## src/rtl/cw_responder_pkg.sv

```systemverilog
// Shared CW bus constants: word widths, header bit positions and FSM state encoding.
package cw_responder_pkg;

    localparam int unsigned RW        = 16;
    localparam int unsigned WbAddrW   = 24;
    // Header word bit positions
    localparam int unsigned HdrWe     = 15;
    localparam int unsigned HdrBurst4 = 14;
    localparam int unsigned HdrBurst8 = 13;
    localparam int unsigned HdrSelHi  = 12;
    localparam int unsigned HdrSelLo  = 11;
    // Header carries the address bits above the 16 supplied by frame word 1
    localparam int unsigned HdrAdrW   = WbAddrW - RW;

    typedef enum logic [2:0] {
        StIdle,
        StAdr,
        StWaitW,
        StWb,
        StResp
    } state_e;

    // Index of the final beat of a frame: 0, 3 or 7
    function automatic logic [2:0] last_beat_idx(input logic burst4, input logic burst8);
        if (burst8) begin
            return 3'd7;
        end else if (burst4) begin
            return 3'd3;
        end
        return 3'd0;
    endfunction

endpackage

```

## src/rtl/cw_responder.sv

```systemverilog
// CW bus responder: decodes a two-word header, then runs 1/4/8 wishbone beats,
// returning one cw_ack (or a terminating cw_err) per beat.
module cw_responder
    import cw_responder_pkg::*;
#(
    parameter int unsigned TIMEOUT = 255
) (
    input  logic               i_clk,
    input  logic               i_rst_n,
    input  logic [RW-1:0]      cw_io_i,
    output logic [RW-1:0]      cw_io_o,
    output logic               cw_io_oe,
    input  logic               cw_req,
    input  logic               cw_dir,
    output logic               cw_ack,
    output logic               cw_err,
    output logic               wb_cyc,
    output logic               wb_stb,
    output logic               wb_we,
    output logic [WbAddrW-1:0] wb_adr,
    output logic [RW-1:0]      wb_o_dat,
    input  logic [RW-1:0]      wb_i_dat,
    output logic [1:0]         wb_sel,
    input  logic               wb_ack,
    input  logic               wb_err
);

    localparam int unsigned CntW = ($clog2(TIMEOUT + 1) > 8) ? $clog2(TIMEOUT + 1) : 8;
    localparam logic [CntW-1:0] TimeoutCnt = CntW'(TIMEOUT);

    state_e               state_q;
    logic [2:0]           beat_q;
    logic [2:0]           last_q;
    logic                 bad_q;
    logic [HdrAdrW-1:0]   adr_hi_q;
    logic [CntW-1:0]      cnt_q;
    logic [RW-1:0]        rdata_q;
    logic                 wb_cyc_q;
    logic                 wb_stb_q;
    logic                 wb_we_q;
    logic [WbAddrW-1:0]   wb_adr_q;
    logic [RW-1:0]        wb_o_dat_q;
    logic [1:0]           wb_sel_q;
    logic                 cw_ack_q;
    logic                 cw_err_q;
    logic                 timeout;

    assign timeout  = (cnt_q == TimeoutCnt);

    assign cw_io_oe = cw_dir & (state_q != StIdle);
    assign cw_io_o  = cw_io_oe ? rdata_q : '0;
    assign cw_ack   = cw_ack_q;
    assign cw_err   = cw_err_q;
    assign wb_cyc   = wb_cyc_q;
    assign wb_stb   = wb_stb_q;
    assign wb_we    = wb_we_q;
    assign wb_adr   = wb_adr_q;
    assign wb_o_dat = wb_o_dat_q;
    assign wb_sel   = wb_sel_q;

    // Frame FSM with all bus outputs registered; cw_ack/cw_err are single-cycle pulses.
    always_ff @(posedge i_clk or negedge i_rst_n) begin
        if (!i_rst_n) begin
            state_q    <= StIdle;
            beat_q     <= '0;
            last_q     <= '0;
            bad_q      <= 1'b0;
            adr_hi_q   <= '0;
            cnt_q      <= '0;
            rdata_q    <= '0;
            wb_cyc_q   <= 1'b0;
            wb_stb_q   <= 1'b0;
            wb_we_q    <= 1'b0;
            wb_adr_q   <= '0;
            wb_o_dat_q <= '0;
            wb_sel_q   <= '0;
            cw_ack_q   <= 1'b0;
            cw_err_q   <= 1'b0;
        end else begin
            cw_ack_q <= 1'b0;
            cw_err_q <= 1'b0;
            unique case (state_q)
                StIdle: begin
                    if (cw_req) begin
                        wb_we_q  <= cw_io_i[HdrWe];
                        wb_sel_q <= cw_io_i[HdrSelHi:HdrSelLo];
                        adr_hi_q <= cw_io_i[HdrAdrW-1:0];
                        bad_q    <= cw_io_i[HdrBurst4] & cw_io_i[HdrBurst8];
                        last_q   <= last_beat_idx(cw_io_i[HdrBurst4], cw_io_i[HdrBurst8]);
                        state_q  <= StAdr;
                    end
                end
                StAdr: begin
                    wb_adr_q <= {adr_hi_q, cw_io_i};
                    beat_q   <= '0;
                    if (bad_q) begin
                        cw_err_q <= 1'b1;
                        state_q  <= StIdle;
                    end else if (wb_we_q) begin
                        state_q <= StWaitW;
                    end else begin
                        wb_cyc_q <= 1'b1;
                        wb_stb_q <= 1'b1;
                        cnt_q    <= '0;
                        state_q  <= StWb;
                    end
                end
                StWaitW: begin
                    wb_o_dat_q <= cw_io_i;
                    wb_cyc_q   <= 1'b1;
                    wb_stb_q   <= 1'b1;
                    cnt_q      <= '0;
                    state_q    <= StWb;
                end
                StWb: begin
                    // wb_err wins over wb_ack; an ack in the final counted cycle still completes
                    if (wb_err || (!wb_ack && timeout)) begin
                        wb_stb_q <= 1'b0;
                        wb_cyc_q <= 1'b0;
                        cw_err_q <= 1'b1;
                        state_q  <= StResp;
                    end else if (wb_ack) begin
                        wb_stb_q <= 1'b0;
                        cw_ack_q <= 1'b1;
                        if (!wb_we_q) begin
                            rdata_q <= wb_i_dat;
                        end
                        if (beat_q == last_q) begin
                            wb_cyc_q <= 1'b0;
                        end
                        state_q <= StResp;
                    end else begin
                        cnt_q <= cnt_q + CntW'(1);
                    end
                end
                StResp: begin
                    // cw_err_q is high in this state exactly when the beat failed
                    if (cw_err_q || (beat_q == last_q)) begin
                        state_q <= StIdle;
                    end else begin
                        beat_q   <= beat_q + 3'd1;
                        wb_adr_q <= wb_adr_q + WbAddrW'(1);
                        if (wb_we_q) begin
                            state_q <= StWaitW;
                        end else begin
                            wb_stb_q <= 1'b1;
                            cnt_q    <= '0;
                            state_q  <= StWb;
                        end
                    end
                end
                default: state_q <= StIdle;
            endcase
        end
    end

endmodule

```

## config.mk

```make
export PLATFORM = ihp-sg13g2
export DESIGN_NAME = cw_responder
export DESIGN_NICKNAME = d
export VERILOG_FILES = /design/src/rtl/cw_responder_pkg.sv /design/src/rtl/cw_responder.sv
export SDC_FILE = /design/constraint.sdc
export NUM_CORES = 1
export LEC_CHECK = 0
export BUFFER_PORTS_ARGS = -buffer_cell sg13g2_buf_1
export CAP_MARGIN = 20
export CORE_ASPECT_RATIO = 0.8
export CORE_UTILIZATION = 59
export DETAILED_ROUTE_END_ITERATION = 6
export GPL_TIMING_DRIVEN = 0
export PLACE_DENSITY = 0.87
export SLEW_MARGIN = 25
export SYNTH_ARGS = -nofsm -noshare
export SYNTH_HDL_FRONTEND = slang
export SYNTH_SLANG_ARGS = --single-unit
export TNS_END_PERCENT = 1
```

## constraint.sdc

```tcl
create_clock -name i_clk -period 2.47 [get_ports i_clk]
set_clock_uncertainty 0.2 [all_clocks]
set_input_delay 0.247 -clock i_clk [delete_from_list [all_inputs] [get_ports i_clk]]
set_output_delay 0.247 -clock i_clk [all_outputs]
set_load 0.02 [all_outputs]
```

# --- Word-level counts from Yosys, hierarchy flattened ---
# Cells that the tools add are included.
# W data, S select, Z words.
totals:
  in_bits: 38
  out_inout_bits: 64
  word_cells: 95
  reg_bits: 89
op_classes:
  n_reduce_logical: 16
  add_sub_neg: 3
  eq_ne: 14
  mux: 43
  bitwise: 4
op_table:
  columns: ["op", "n"]
  rows:
  - ["$pmux W24 S2", 1]
  - ["$mux W8", 5]
  - ["$pmux W8 S4", 1]
  - ["$add A24 B1 Y24 const B", 1]
  - ["$mux W24", 1]
  - ["$mux W3", 8]
  - ["$mux W1", 20]
  - ["$mux W16", 1]
  - ["$pmux W3 S5", 1]
  - ["$ne A2 B2 Y1 const B", 6]
  - ["$reduce_and A5 Y1", 2]
  - ["$add A8 B1 Y8 const B", 1]
  - ["$eq A8 B8 Y1 const B", 1]
  - ["$reduce_and A4 Y1", 2]
  - ["$eq A3 B2 Y1 const B", 2]
  - ["$ne A3 B3 Y1 const B", 2]
  - ["$pmux W3 S2", 1]
  - ["$reduce_and A2 Y1", 3]
  - ["$reduce_bool A3 Y1", 2]
  - ["$pmux W1 S4", 1]
  - ["$reduce_bool A4 Y1", 1]
  - ["$add A3 B1 Y3 const B", 1]
  - ["$eq A3 B1 Y1 const B", 1]
  - ["$eq A3 B3 Y1", 1]
  - ["other kinds (11)", 14]

# --- Depth between registers and ports, before layout ---
# Gate-level depths: netlist of run 1.
depth:
  depth_word: 5
  ltp_mapped: 9
  mapped_depth_nobuf: 5

# --- Worst setup path after synthesis of run 1 ---
# No wires, ideal clock.
synth_path:
  kind: "register to register"
  startpoint: "reg wb_adr_q[0] (netlist: wb_adr[0])"
  endpoint: "reg wb_adr_q[22] (netlist: wb_adr[22])"
  n_path_buf: 2
  required_ns: 2.132
  path_stages_with_launch: 8
  t_arrival_ns: 1.147
  setup_slack_ns: 0.985
  setup_time_ns: 0.138
  synth_period_minus_slack_ns: 1.485
  path_cell_list: "dfrbpq_1 > buf_8 > nand4_1 > nor3_1 > buf_2 > and4_1 > nand2_1 > a221oi_1"
synth_via:
  elab_chain_len: 3
synth_rtl:
  columns: ["element", "line", "text"]
  rows:
  - ["from (decl)", "cw_responder.sv:41", "logic [WbAddrW-1:0] wb_adr_q;"]
  - ["from (signal assigned)", "cw_responder.sv:94", "wb_adr_q <= {adr_hi_q, cw_io_i};"]
  - ["from (signal assigned)", "cw_responder.sv:142", "wb_adr_q <= wb_adr_q + WbAddrW'(1);"]
  - ["$add A24 B1 Y24", "cw_responder.sv:142", null]
  - ["$mux W24", "cw_responder.sv:138", "if (cw_err_q || (beat_q == last_q)) begin"]
  - ["$pmux W24 S2", "cw_responder.sv:82", "unique case (state_q)"]
# Every way passes these cells. The select of a mux whose other input is x is not followed.
# A chain may end at the register's enable or synchronous reset.

# --- Final worst setup path of run 1 ---
layout_path:
  startpoint: "reg state_q[1]"
  endpoint: "out cw_io_o[11]"
layout_via:
  elab_chain_len: 3
layout_rtl:
  columns: ["element", "line", "text"]
  rows:
  - ["from (decl)", "cw_responder.sv:31", "state_e state_q;"]
  - ["from (signal assigned)", "cw_responder.sv:64", "state_q <= StIdle;"]
  - ["from (signal assigned)", "cw_responder.sv:90", "state_q <= StAdr;"]
  - ["from (signal assigned)", "cw_responder.sv:98", "state_q <= StIdle;"]
  - ["$reduce_bool A3 Y1", "cw_responder.sv:50", "assign cw_io_oe = cw_dir & (state_q != StIdle);"]
  - ["$and A1 B1 Y1", "cw_responder.sv:50", null]
  - ["$mux W16", "cw_responder.sv:51", "assign cw_io_o = cw_io_oe ? rdata_q : '0;"]
  - ["to (decl)", "cw_responder.sv:11", "output logic [RW-1:0] cw_io_o,"]
# Every way passes these cells.

==> results.ini, run 1 <==
[grt]
grt_pass1_vias=4112
grt_usage_pct=11.1
grt_first_pass_wirelength_mm=28.9
antenna_found_initial=0
grt_max_degree=17
grt_remaining_overflow=0

[critical_path]
crit_slowest_cell=dfrbpq_1
crit_chain=buf_1, buf_1, nor3_1, nor2b_1, buf_1, buf_1, buf_1, and2_1, buf_1
r2r-start=state_q[1]$_DFFE_PN0P_
worstReg2RegEnd=rdata_q[0]$_DFFE_PN0P_
path_buf_inv=6
cp_common_cell=buf_1
cpPeakStageDelay_ps=190
required_ps=2020
crit_type=reg2out
critPathLaunchType=flop
cp-end-kind=primary output
worst-r2r-cell-count=11
r2r_setup_slack_ps=460
cp.arrival_ps=1670
cp_top_family=buffers and inverters
critical_path.max_fanout=8

[routing]
num_vias=4163
wl_mm=18.6
first_pass_iters=5
routedWlPerCell_um=29.2
dr_wl_metal3_mm=7.78
drc=0
avgViaCountPerCell=6.55
drt.antenna.violating_nets=0
dr_wl_metal4_mm=1.17
drt_iter0_markers=408
wl_metal2_mm=9.57

[placed_design]
port_buffers=101
dpl_cell_area_sq_mm=0.00894
place_congestion=0.490
hpwl_mm=13.7

[clocking]
cts_root_buf=buf_4
clock_latency_ps=340
cts_buffer_depth=2
clk_pin_slew_ps=40
cts_buffers=17
cts_sinks=88
tritoncts=built
post-cts-setup-buffers=0
htreeDepth=4

[sta]
rsz0062_at_grt=false
finalCriticalPeriod_ps=2120
hold_violations=0
worst_pin_slew_ps=349
drv_slew=0
holdWs_ps=101
post-route-period-util_pct=85.9
maxSlewHeadroom_pct=86.1
drv_fanout=1
setup_viol=0
tns_ps=0
fmax_mhz=472

[power_and_ir_drop]
total_power_mw=5.92
leakage_nw=272
peakVddDrop_uv=7350
p_per_area_mw_per_mm2=596

[status]
violations=max-fanout violations
status=finished with violations

[synthesis]
syn_nets=477
synth_seq_cells=88
syn-cell-area_sq_mm=0.00794
synth_cells=439
ys_seq_area_share_pct=54.3
synth_cell_types=30
yosys_warnings=1
avgSynthCellArea_sq_um=18.1

[floorplan]
coreArea_sq_mm=0.0132
die_h_um=139
start_util_pct=60.2
fp-row-count=27
dieWidth_um=165
die_area_sq_mm=0.0228
ioPinCount=102
taps=0

[hold_path]
hp-start=cnt_q[3]$_DFFE_PN0P_
min_to=cnt_q[3]$_DFFE_PN0P_
min_path_cells=1
hold_path.class=reg2reg

[final_layout]
final_cell_area_sq_mm=0.00993
area_growth_pct=25.1
nets=668
layout-drive-gt1-share_pct=5.19
antenna_cells=0

[flow_run]
drv_cap=0

logic make-up (layout without fill, tap and decap cells):
group	after synthesis	in the layout	share of synthesized area (%)
and+or+nand+nor	130	130	15.5
AOI/OAI and AO/OA	117	117	14.4
DFF	88	88	54.3
buffers and inverters	59	256	5.58
muxes	44	44	10.1
xor gates and xnor gates	1	1	0.183
state kept, by name (all words and copies together) (netlist names), 2 cells and up:
register and cells:
adr_hi_q 8, state_q 3, beat_q 3, last_q 2, wb_sel 2, cnt_q 8, rdata_q 16, wb_o_dat 16
wb_adr 24
cell type report:
cell class	instances	area, sq um
multi-input combinational	292	3180
clock buffer	17	392
buffer	35	312
timing repair buffer	172	1560
clock inverter	8	43.5
sequential	88	4310
inverter	24	131
fill	573	3250
cell usage after synthesis:
library cell	n	area [sq um]
a21o_1	13	165
a21oi_1	28	254
a221oi_1	1	14.5
a22oi_1	16	174
and2_1	25	227
and3_1	5	63.5
and4_1	6	87.1
buf_1	22	160
buf_2	10	90.7
buf_4	1	14.5
buf_8	2	47.2
dfrbpq_1	88	4310
inv_1	24	131
mux2_1	44	798
nand2_1	24	174
nand2b_1	4	36.3
nand3_1	17	154
nand3b_1	1	12.7
nand4_1	12	131
nor2_1	11	79.8
nor2b_1	3	27.2
nor2b_2	1	12.7
nor3_1	8	72.6
nor3_2	1	16.3
nor4_1	3	32.7
nor4_2	1	21.8
o21ai_1	59	535
or2_1	6	54.4
or3_1	2	25.4
xnor2_1	1	14.5
layout by cell type, fill, tap and decap left out, drive strengths merged, types with 5 or more instances in the layout:
cell,Yosys,final
or2,6,6
nand2,24,24
a22oi,16,16
mux2,44,44
nand4,12,12
dlygate4sd3,0,34
nor2,11,11
and3,5,5
inv,24,32
a21o,13,13
and4,6,6
buf,35,190
a21oi,28,28
nand3,17,17
nor3,9,9
o21ai,59,59
and2,25,25
dfrbpq,88,88
timing repair:
action / in CTS / in global routing
hold buffers: 34 / 0
hold endpoints to repair: 61 / 0
resized for setup: 0 / 0
endpoints found under the setup margin: 0 / 0
power breakdown:
group          internal (mW)  switching, mW  total (mW)
clock                  0.498          0.372       0.870
sequential              2.78          0.298        3.08
combinational          0.816           1.15        1.97
total                   4.10           1.82        5.92
stage by stage:
step | util [%] | instances | worst slack (ps)
global placement | 65.8 | 540 | -277
detailed placement | 67.8 | 577 | 524
CTS | 75.4 | 636 | 396
finish | 75.4 | 636 | 349
global route | 75.4 | 636 | 179
floorplan | - | 439 | 985
per-layer routing:
metal   vias to the layer above  GRT usage [%]  share of wire, %
Metal1                     2008              -                 -
Metal2                     1903           28.4                52
Metal3                      244           17.0                42
Metal4                        8          0.314               6.3
Metal5                        -              0              0.26
worst max path at each step:
stage                                       from                      end  slack, ps  depth (start not counted)
after global placement                   i_rst_n   wb_adr[17]$_DFFE_PN0P_       -280                          1
after CTS                 state_q[1]$_DFFE_PN0P_              cw_io_o[11]        400                          9
final                     state_q[1]$_DFFE_PN0P_              cw_io_o[11]        350                          9
after global routing      state_q[1]$_DFFE_PN0P_              cw_io_o[11]        180                          9
after floorplan            wb_adr[0]$_DFFE_PN0P_   wb_adr[22]$_DFFE_PN0P_        980                          7
after detailed placement  state_q[1]$_DFFE_PN0P_  rdata_q[13]$_DFFE_PN0P_        520                         11
No activity file was read; power rests on OpenSTA's default activity.
==> run 2: changes to the inputs <==
- CELL_PAD_IN_SITES_DETAIL_PLACEMENT: default -> 2
- CELL_PAD_IN_SITES_GLOBAL_PLACEMENT: default -> 2
- CORE_UTILIZATION: 59 -> 40
- HOLD_SLACK_MARGIN: default -> 0.15
- PLACE_DENSITY: 0.87 -> default
- PLACE_DENSITY_LB_ADDON: default -> 0.1
==> results.ini, run 2 (synthesis results as in run 1) <==
[critical_path]
cpPeakStageDelay_ps=410  ; was 190 ps
r2r_setup_slack_ps=150  ; was 460 ps
cp-end-kind=flop  ; was primary output
crit_slowest_cell=dlygate4sd3_1  ; was dfrbpq_1
cp_top_family=buffers and inverters  ; unchanged
crit_type=reg2reg  ; was reg2out
crit_start=state_q[1]$_DFFE_PN0P_  ; unchanged
worst-r2r-cell-count=12  ; was 11
cp_common_cell=buf_2  ; was buf_1
r2r-start=state_q[1]$_DFFE_PN0P_  ; unchanged
path_buf_inv=8  ; was 6
worstReg2RegEnd=rdata_q[15]$_DFFE_PN0P_  ; was rdata_q[0]$_DFFE_PN0P_
critPathCapture=rdata_q[15]$_DFFE_PN0P_  ; was cw_io_o[11]
crit_chain=buf_1, buf_2, nand2_1, buf_4, buf_1, nor3_2, nor2b_1, buf_2, buf_8, buf_2, mux2_1, dlygate4sd3_1  ; was buf_1, buf_1, nor3_1, nor2b_1, buf_1, buf_1, buf_1, and2_1, buf_1
required_ps=2440  ; was 2020 ps
critical_path.max_fanout=8  ; unchanged
critical_path_depth=12  ; was 9
critPathLaunchType=flop  ; unchanged
cp.arrival_ps=2290  ; was 1670 ps

[floorplan]
taps=0  ; unchanged
dieWidth_um=193  ; was 165 um
die_area_sq_mm=0.0310  ; was 0.0228 sq mm
ioPinCount=102  ; unchanged
coreArea_sq_mm=0.0190  ; was 0.0132 sq mm
die_h_um=161  ; was 139 um
start_util_pct=41.8  ; was 60.2%
fp-row-count=32  ; was 27

[routing]
routedWlPerCell_um=37.7  ; was 29.2 um
drc=0  ; unchanged
drt_iter0_markers=249  ; was 408
num_vias=4439  ; was 4,163
avgViaCountPerCell=6.40  ; was 6.55
first_pass_iters=7  ; was 5
wl_mm=26.2  ; was 18.6 mm
drt.antenna.violating_nets=0  ; unchanged

[clocking]
clock_latency_ps=310  ; was 340 ps
tritoncts=built  ; unchanged
clk_pin_slew_ps=30  ; was 40 ps
post-cts-setup-buffers=0  ; unchanged
htreeDepth=4  ; unchanged
cts_buffer_depth=2  ; unchanged
cts_sinks=88  ; unchanged
cts_root_buf=buf_8  ; was buf_4
cts_buffers=17  ; unchanged

[status]
violations=max-fanout violations  ; unchanged
status=finished with violations  ; unchanged

[sta]
drv_fanout=1  ; unchanged
hold_violations=0  ; unchanged
maxSlewHeadroom_pct=86.3  ; was 86.1%
setup_viol=0  ; unchanged
fin_ws_ps=153  ; was 349 ps
drv_slew=0  ; unchanged
finalCriticalPeriod_ps=2320  ; was 2120 ps
rsz0062_at_grt=false  ; unchanged
fmax_mhz=432  ; was 472 MHz
worst_pin_slew_ps=344  ; was 349 ps
post-route-period-util_pct=93.8  ; was 85.9%

[final_layout]
utilization_pct=59.3  ; was 75.4%
final_cell_count_no_fill=694  ; was 636
largest_register_ffs=24  ; unchanged
area_growth_pct=41.8  ; was 25.1%
layout-drive-gt1-share_pct=5.04  ; was 5.19%
nets=726  ; was 668
layout_commonest_cell=buf_1  ; unchanged
mostFrequentLayoutCells=156 x buf_1, 94 x dlygate4sd3_1, 88 x dfrbpq_1  ; was 160 x buf_1, 88 x dfrbpq_1, 59 x o21ai_1
antenna_cells=0  ; unchanged

[power_and_ir_drop]
comb_power_share_pct=36.4  ; was 33.3%
peakVddDrop_uv=7990  ; was 7350 uV
seq_power_share_pct=43.2  ; was 52.0%
p_per_area_mw_per_mm2=643  ; was 596 mW/mm^2
leakage_nw=563  ; was 272 nW
total_power_mw=7.24  ; was 5.92 mW
intPower_mw=5.03  ; was 4.10 mW
clock_power_share_pct=20.4  ; was 14.7%
p_switching_mw=2.21  ; was 1.82 mW
netSwitchingFraction_pct=30.5  ; was 30.8%

[placed_design]
post-place-cells=575  ; was 577
pre_cts_slack_ps=456  ; was 524 ps
port_buffers=101  ; unchanged
place_congestion=0.497  ; was 0.490
hpwl_mm=16.0  ; was 13.7 mm

[hold_path]
hold_path.class=reg2reg  ; unchanged

[grt]
grt_usage_pct=11.6  ; was 11.1%
antenna_found_initial=0  ; unchanged
grt_max_degree=17  ; unchanged
grt_remaining_overflow=0  ; unchanged
grt_first_pass_wirelength_mm=40.1  ; was 28.9 mm
grt_pass1_vias=4893  ; was 4,112

[flow_run]
drv_cap=0  ; unchanged

-- run 2: cell count changes in the layout (fill, tap and decap cells not counted), sizes merged --
cell / previous run / this run
dlygate4sd3: 34 / 94
buf: 190 / 188
-- run 2: layout make-up --
| cell class | instances | area [sq um] |
|---|---|---|
| fillers | 1100 | 7730 |
| flip-flops and latches | 88 | 4310 |
| inverters | 24 | 131 |
| multi-input cells | 292 | 3180 |
| clock inverters | 8 | 43.5 |
| clock buffers | 17 | 749 |
| repair buffers | 230 | 2530 |
| plain buffers | 35 | 312 |
-- run 2: how the worst min path moves through the flow --
stage	to	cells after the start	slack, ps	startpoint
global placement	cnt_q[7]$_DFFE_PN0P_	2	80	cnt_q[7]$_DFFE_PN0P_
CTS	cnt_q[0]$_DFFE_PN0P_	1	150	cnt_q[0]$_DFFE_PN0P_
finish	wb_adr[21]$_DFFE_PN0P_	2	150	wb_adr[21]$_DFFE_PN0P_
global route	wb_o_dat[7]$_DFFE_PN0P_	1	160	wb_o_dat[7]$_DFFE_PN0P_
detailed placement	wb_cyc$_DFFE_PN0P_	2	90	wb_cyc$_DFFE_PN0P_
floorplan	cnt_q[7]$_DFFE_PN0P_	2	70	cnt_q[7]$_DFFE_PN0P_
-- run 2: routing by layer --
layer   part of all wire [%]  routed length (um)  GRT usage (%)
Metal5                     0                   0              0
Metal4                   2.4                 639          0.513
Metal3                    42               11100           17.3
Metal2                    55               14400           30.1
-- run 2: worst min-delay path, delay by kind of cell, from the launching register on --
family / cells / cell delay (ps)
AO/OA/AOI/OAI: 1 / 50
flip-flops: 1 / 210
buffers and inverters: 1 / 50
-- run 2: metrics by stage --
step	instance area [sq um]	TNS (ps)	hold slack [ps]
5_1_grt	11300	0	164
3_3_place_gp	8670	-33830	85.0
2_1_floorplan	7940	0	65.3
4_1_cts	11300	0	150
3_5_place_dp	8930	0	92.0
6_report	11300	0	146
-- run 2: power groups by stage --
stage,sequential [mW],combinational (mW),clock (mW)
finish,3.13,2.63,1.48
global route,3.18,2.84,1.54
CTS,3.09,2.52,1.46
detailed placement,3.11,1.96,0
global placement,3.10,1.84,0
floorplan,3.22,1.07,0
-- run 2: timing repair --
item                                    CTS  global route
resized for setup                         0             2
hold buffers                             94             0
endpoints found under the hold margin    77             0
endpoints found under the setup margin    0             6
==> run 3: changes to the inputs <==
==> constraint.sdc (replaced) <==
create_clock -name i_clk -period 2.68 [get_ports i_clk]
set_clock_uncertainty 0.2 [all_clocks]
set_input_delay 0.268 -clock i_clk [delete_from_list [all_inputs] [get_ports i_clk]]
set_output_delay 0.268 -clock i_clk [all_outputs]
set_load 0.01 [all_outputs]
==> results.ini, run 3 (synthesis results as in run 1) <==
[critical_path]
required_ps=2650  ; was 2440 ps
crit_slowest_cell=dlygate4sd3_1  ; unchanged
crit_type=reg2reg  ; unchanged
crit_start=state_q[1]$_DFFE_PN0P_  ; unchanged
worstReg2RegEnd=rdata_q[15]$_DFFE_PN0P_  ; unchanged
crit_chain=buf_1, buf_1, nand2_1, buf_4, buf_1, nor3_2, nor2b_1, buf_2, buf_8, buf_1, mux2_1, dlygate4sd3_1  ; was buf_1, buf_2, nand2_1, buf_4, buf_1, nor3_2, nor2b_1, buf_2, buf_8, buf_2, mux2_1, dlygate4sd3_1
critPathLaunchType=flop  ; unchanged
cp.arrival_ps=2450  ; was 2290 ps
critical_path.max_fanout=8  ; unchanged
worst-r2r-cell-count=12  ; unchanged
cpPeakStageDelay_ps=400  ; was 410 ps
r2r-start=state_q[1]$_DFFE_PN0P_  ; unchanged
critPathCapture=rdata_q[15]$_DFFE_PN0P_  ; unchanged
cp-end-kind=flop  ; unchanged
r2r_setup_slack_ps=200  ; was 150 ps
cp_common_cell=buf_1  ; was buf_2

[sta]
rsz0062_at_grt=false  ; unchanged
fin_ws_ps=201  ; was 153 ps
tns_ps=0  ; unchanged
finalCriticalPeriod_ps=2480  ; was 2320 ps
worst_pin_slew_ps=346  ; was 344 ps
hold_violations=0  ; unchanged
setup_viol=0  ; unchanged
post-route-period-util_pct=92.5  ; was 93.8%
drv_fanout=1  ; unchanged
maxSlewHeadroom_pct=86.2  ; was 86.3%
fmax_mhz=403  ; was 432 MHz
drv_slew=0  ; unchanged

[final_layout]
nFillCells=1101  ; was 1,100
layout_commonest_cell=buf_1  ; unchanged
multi_input_area_sq_mm=0.00318  ; unchanged
antenna_cells=0  ; unchanged
utilization_pct=59.2  ; was 59.3%
layout-drive-gt1-share_pct=4.76  ; was 5.04%
mostFrequentLayoutCells=158 x buf_1, 93 x dlygate4sd3_1, 88 x dfrbpq_1  ; was 156 x buf_1, 94 x dlygate4sd3_1, 88 x dfrbpq_1
final_cell_count_no_fill=693  ; was 694
area_growth_pct=41.6  ; was 41.8%
largest_register_ffs=24  ; unchanged
seq_area_sq_mm=0.00431  ; unchanged
nets=725  ; was 726

[clocking]
cts_buffers=17  ; unchanged
htreeDepth=4  ; unchanged
tritoncts=built  ; unchanged
cts_sinks=88  ; unchanged
clock_latency_ps=300  ; was 310 ps
cts_resized=0  ; unchanged
cts_buffer_depth=2  ; unchanged
cts_root_buf=buf_8  ; unchanged
clk_pin_slew_ps=30  ; about the same

[routing]
wl_mm=26.0  ; was 26.2 mm
first_pass_iters=4  ; was 7
num_vias=4507  ; was 4,439
avgViaCountPerCell=6.50  ; was 6.40
dr_wl_metal3_mm=11.1  ; about the same
drt.antenna.violating_nets=0  ; unchanged
dr_wl_metal4_um=714  ; was 639 um
wl_metal2_mm=14.1  ; was 14.4 mm
routedWlPerCell_um=37.5  ; was 37.7 um
drt_iter0_markers=294  ; was 249
drc=0  ; unchanged

[grt]
grt_usage_pct=11.5  ; was 11.6%
grt_remaining_overflow=0  ; unchanged
antenna_found_initial=0  ; unchanged
grt_max_degree=17  ; unchanged
grt_pass1_vias=4833  ; was 4,893
grt_first_pass_wirelength_mm=39.7  ; was 40.1 mm

[floorplan]
ioPinCount=102  ; unchanged
fp-row-count=32  ; unchanged
die_h_um=161  ; unchanged
die_area_sq_mm=0.0310  ; unchanged
taps=0  ; unchanged
dieWidth_um=193  ; unchanged
coreArea_sq_mm=0.0190  ; unchanged
start_util_pct=41.8  ; unchanged

[placed_design]
post-place-cells=575  ; unchanged
port_buffers=101  ; unchanged
hpwl_mm=16.0  ; unchanged
place_congestion=0.497  ; unchanged
pre_cts_slack_ps=666  ; was 456 ps

[flow_run]
drv_cap=0  ; unchanged

[hold_path]
min_path_cells=1  ; was 2
hold_path.class=reg2reg  ; unchanged
hp-start=adr_hi_q[6]$_DFFE_PN0P_  ; was wb_adr[21]$_DFFE_PN0P_

[power_and_ir_drop]
p_per_area_mw_per_mm2=579  ; was 643 mW/mm^2
peakVddDrop_uv=11900  ; was 7990 uV
leakage_nw=564  ; was 563 nW

[status]
violations=max-fanout violations  ; unchanged
status=finished with violations  ; unchanged

[run 3: per-stage QoR]
stage / area [sq um] / hold WS [ps] / total power [mW]
floorplan: 7940 / 65.3 / 3.80
global placement: 8670 / 85.0 / 4.40
detailed placement: 8930 / 92.0 / 4.52
CTS: 11200 / 150 / 6.36
global route: 11200 / 166 / 6.82
finish: 11200 / 147 / 6.51
[run 3: power by group]
part           switching (mW)  internal [mW]  total, mW
Sequential              0.308           2.57       2.88
Clock                   0.454          0.903       1.36
Combinational            1.12           1.16       2.28
Total                    1.88           4.63       6.51
[run 3: timing repair]
action | 4_1_cts | 5_1_grt
setup buffers | 0 | 0
hold endpoints to repair | 77 | 0
hold buffers | 93 | 0
[run 3: per-layer routing]
layer   up-vias  GRT usage (%)  part of all wire, %
Metal5        -              0                 0.10
Metal4        3         0.0285                  2.7
Metal3      123           17.1                   43
Metal2     2258           30.3                   54
Metal1     2123              -                    -
[run 3: worst min-delay path by stage]
stage,end,slack (ps)
finish,adr_hi_q[6]$_DFFE_PN0P_,150
global route,adr_hi_q[6]$_DFFE_PN0P_,170
CTS,cnt_q[0]$_DFFE_PN0P_,150
detailed placement,wb_cyc$_DFFE_PN0P_,90
global placement,cnt_q[7]$_DFFE_PN0P_,80
floorplan,cnt_q[7]$_DFFE_PN0P_,70
[run 3: critical path, delay by kind of cell, from the launching register on]
family / cells / cell delay, ps
flip-flops: 1 / 180
AND/OR/NAND/NOR: 3 / 310
buffers and inverters: 8 / 1440
multiplexers: 1 / 210
[run 3: cell type report]
class                           instances  area share, %
Multi-Input combinational cell        292           28.3
Clock inverter                          8          0.388
Buffer                                 35           2.78
Sequential cell                        88           38.4
Timing Repair Buffer                  229           22.3
Inverter                               24           1.16
Clock buffer                           17           6.67
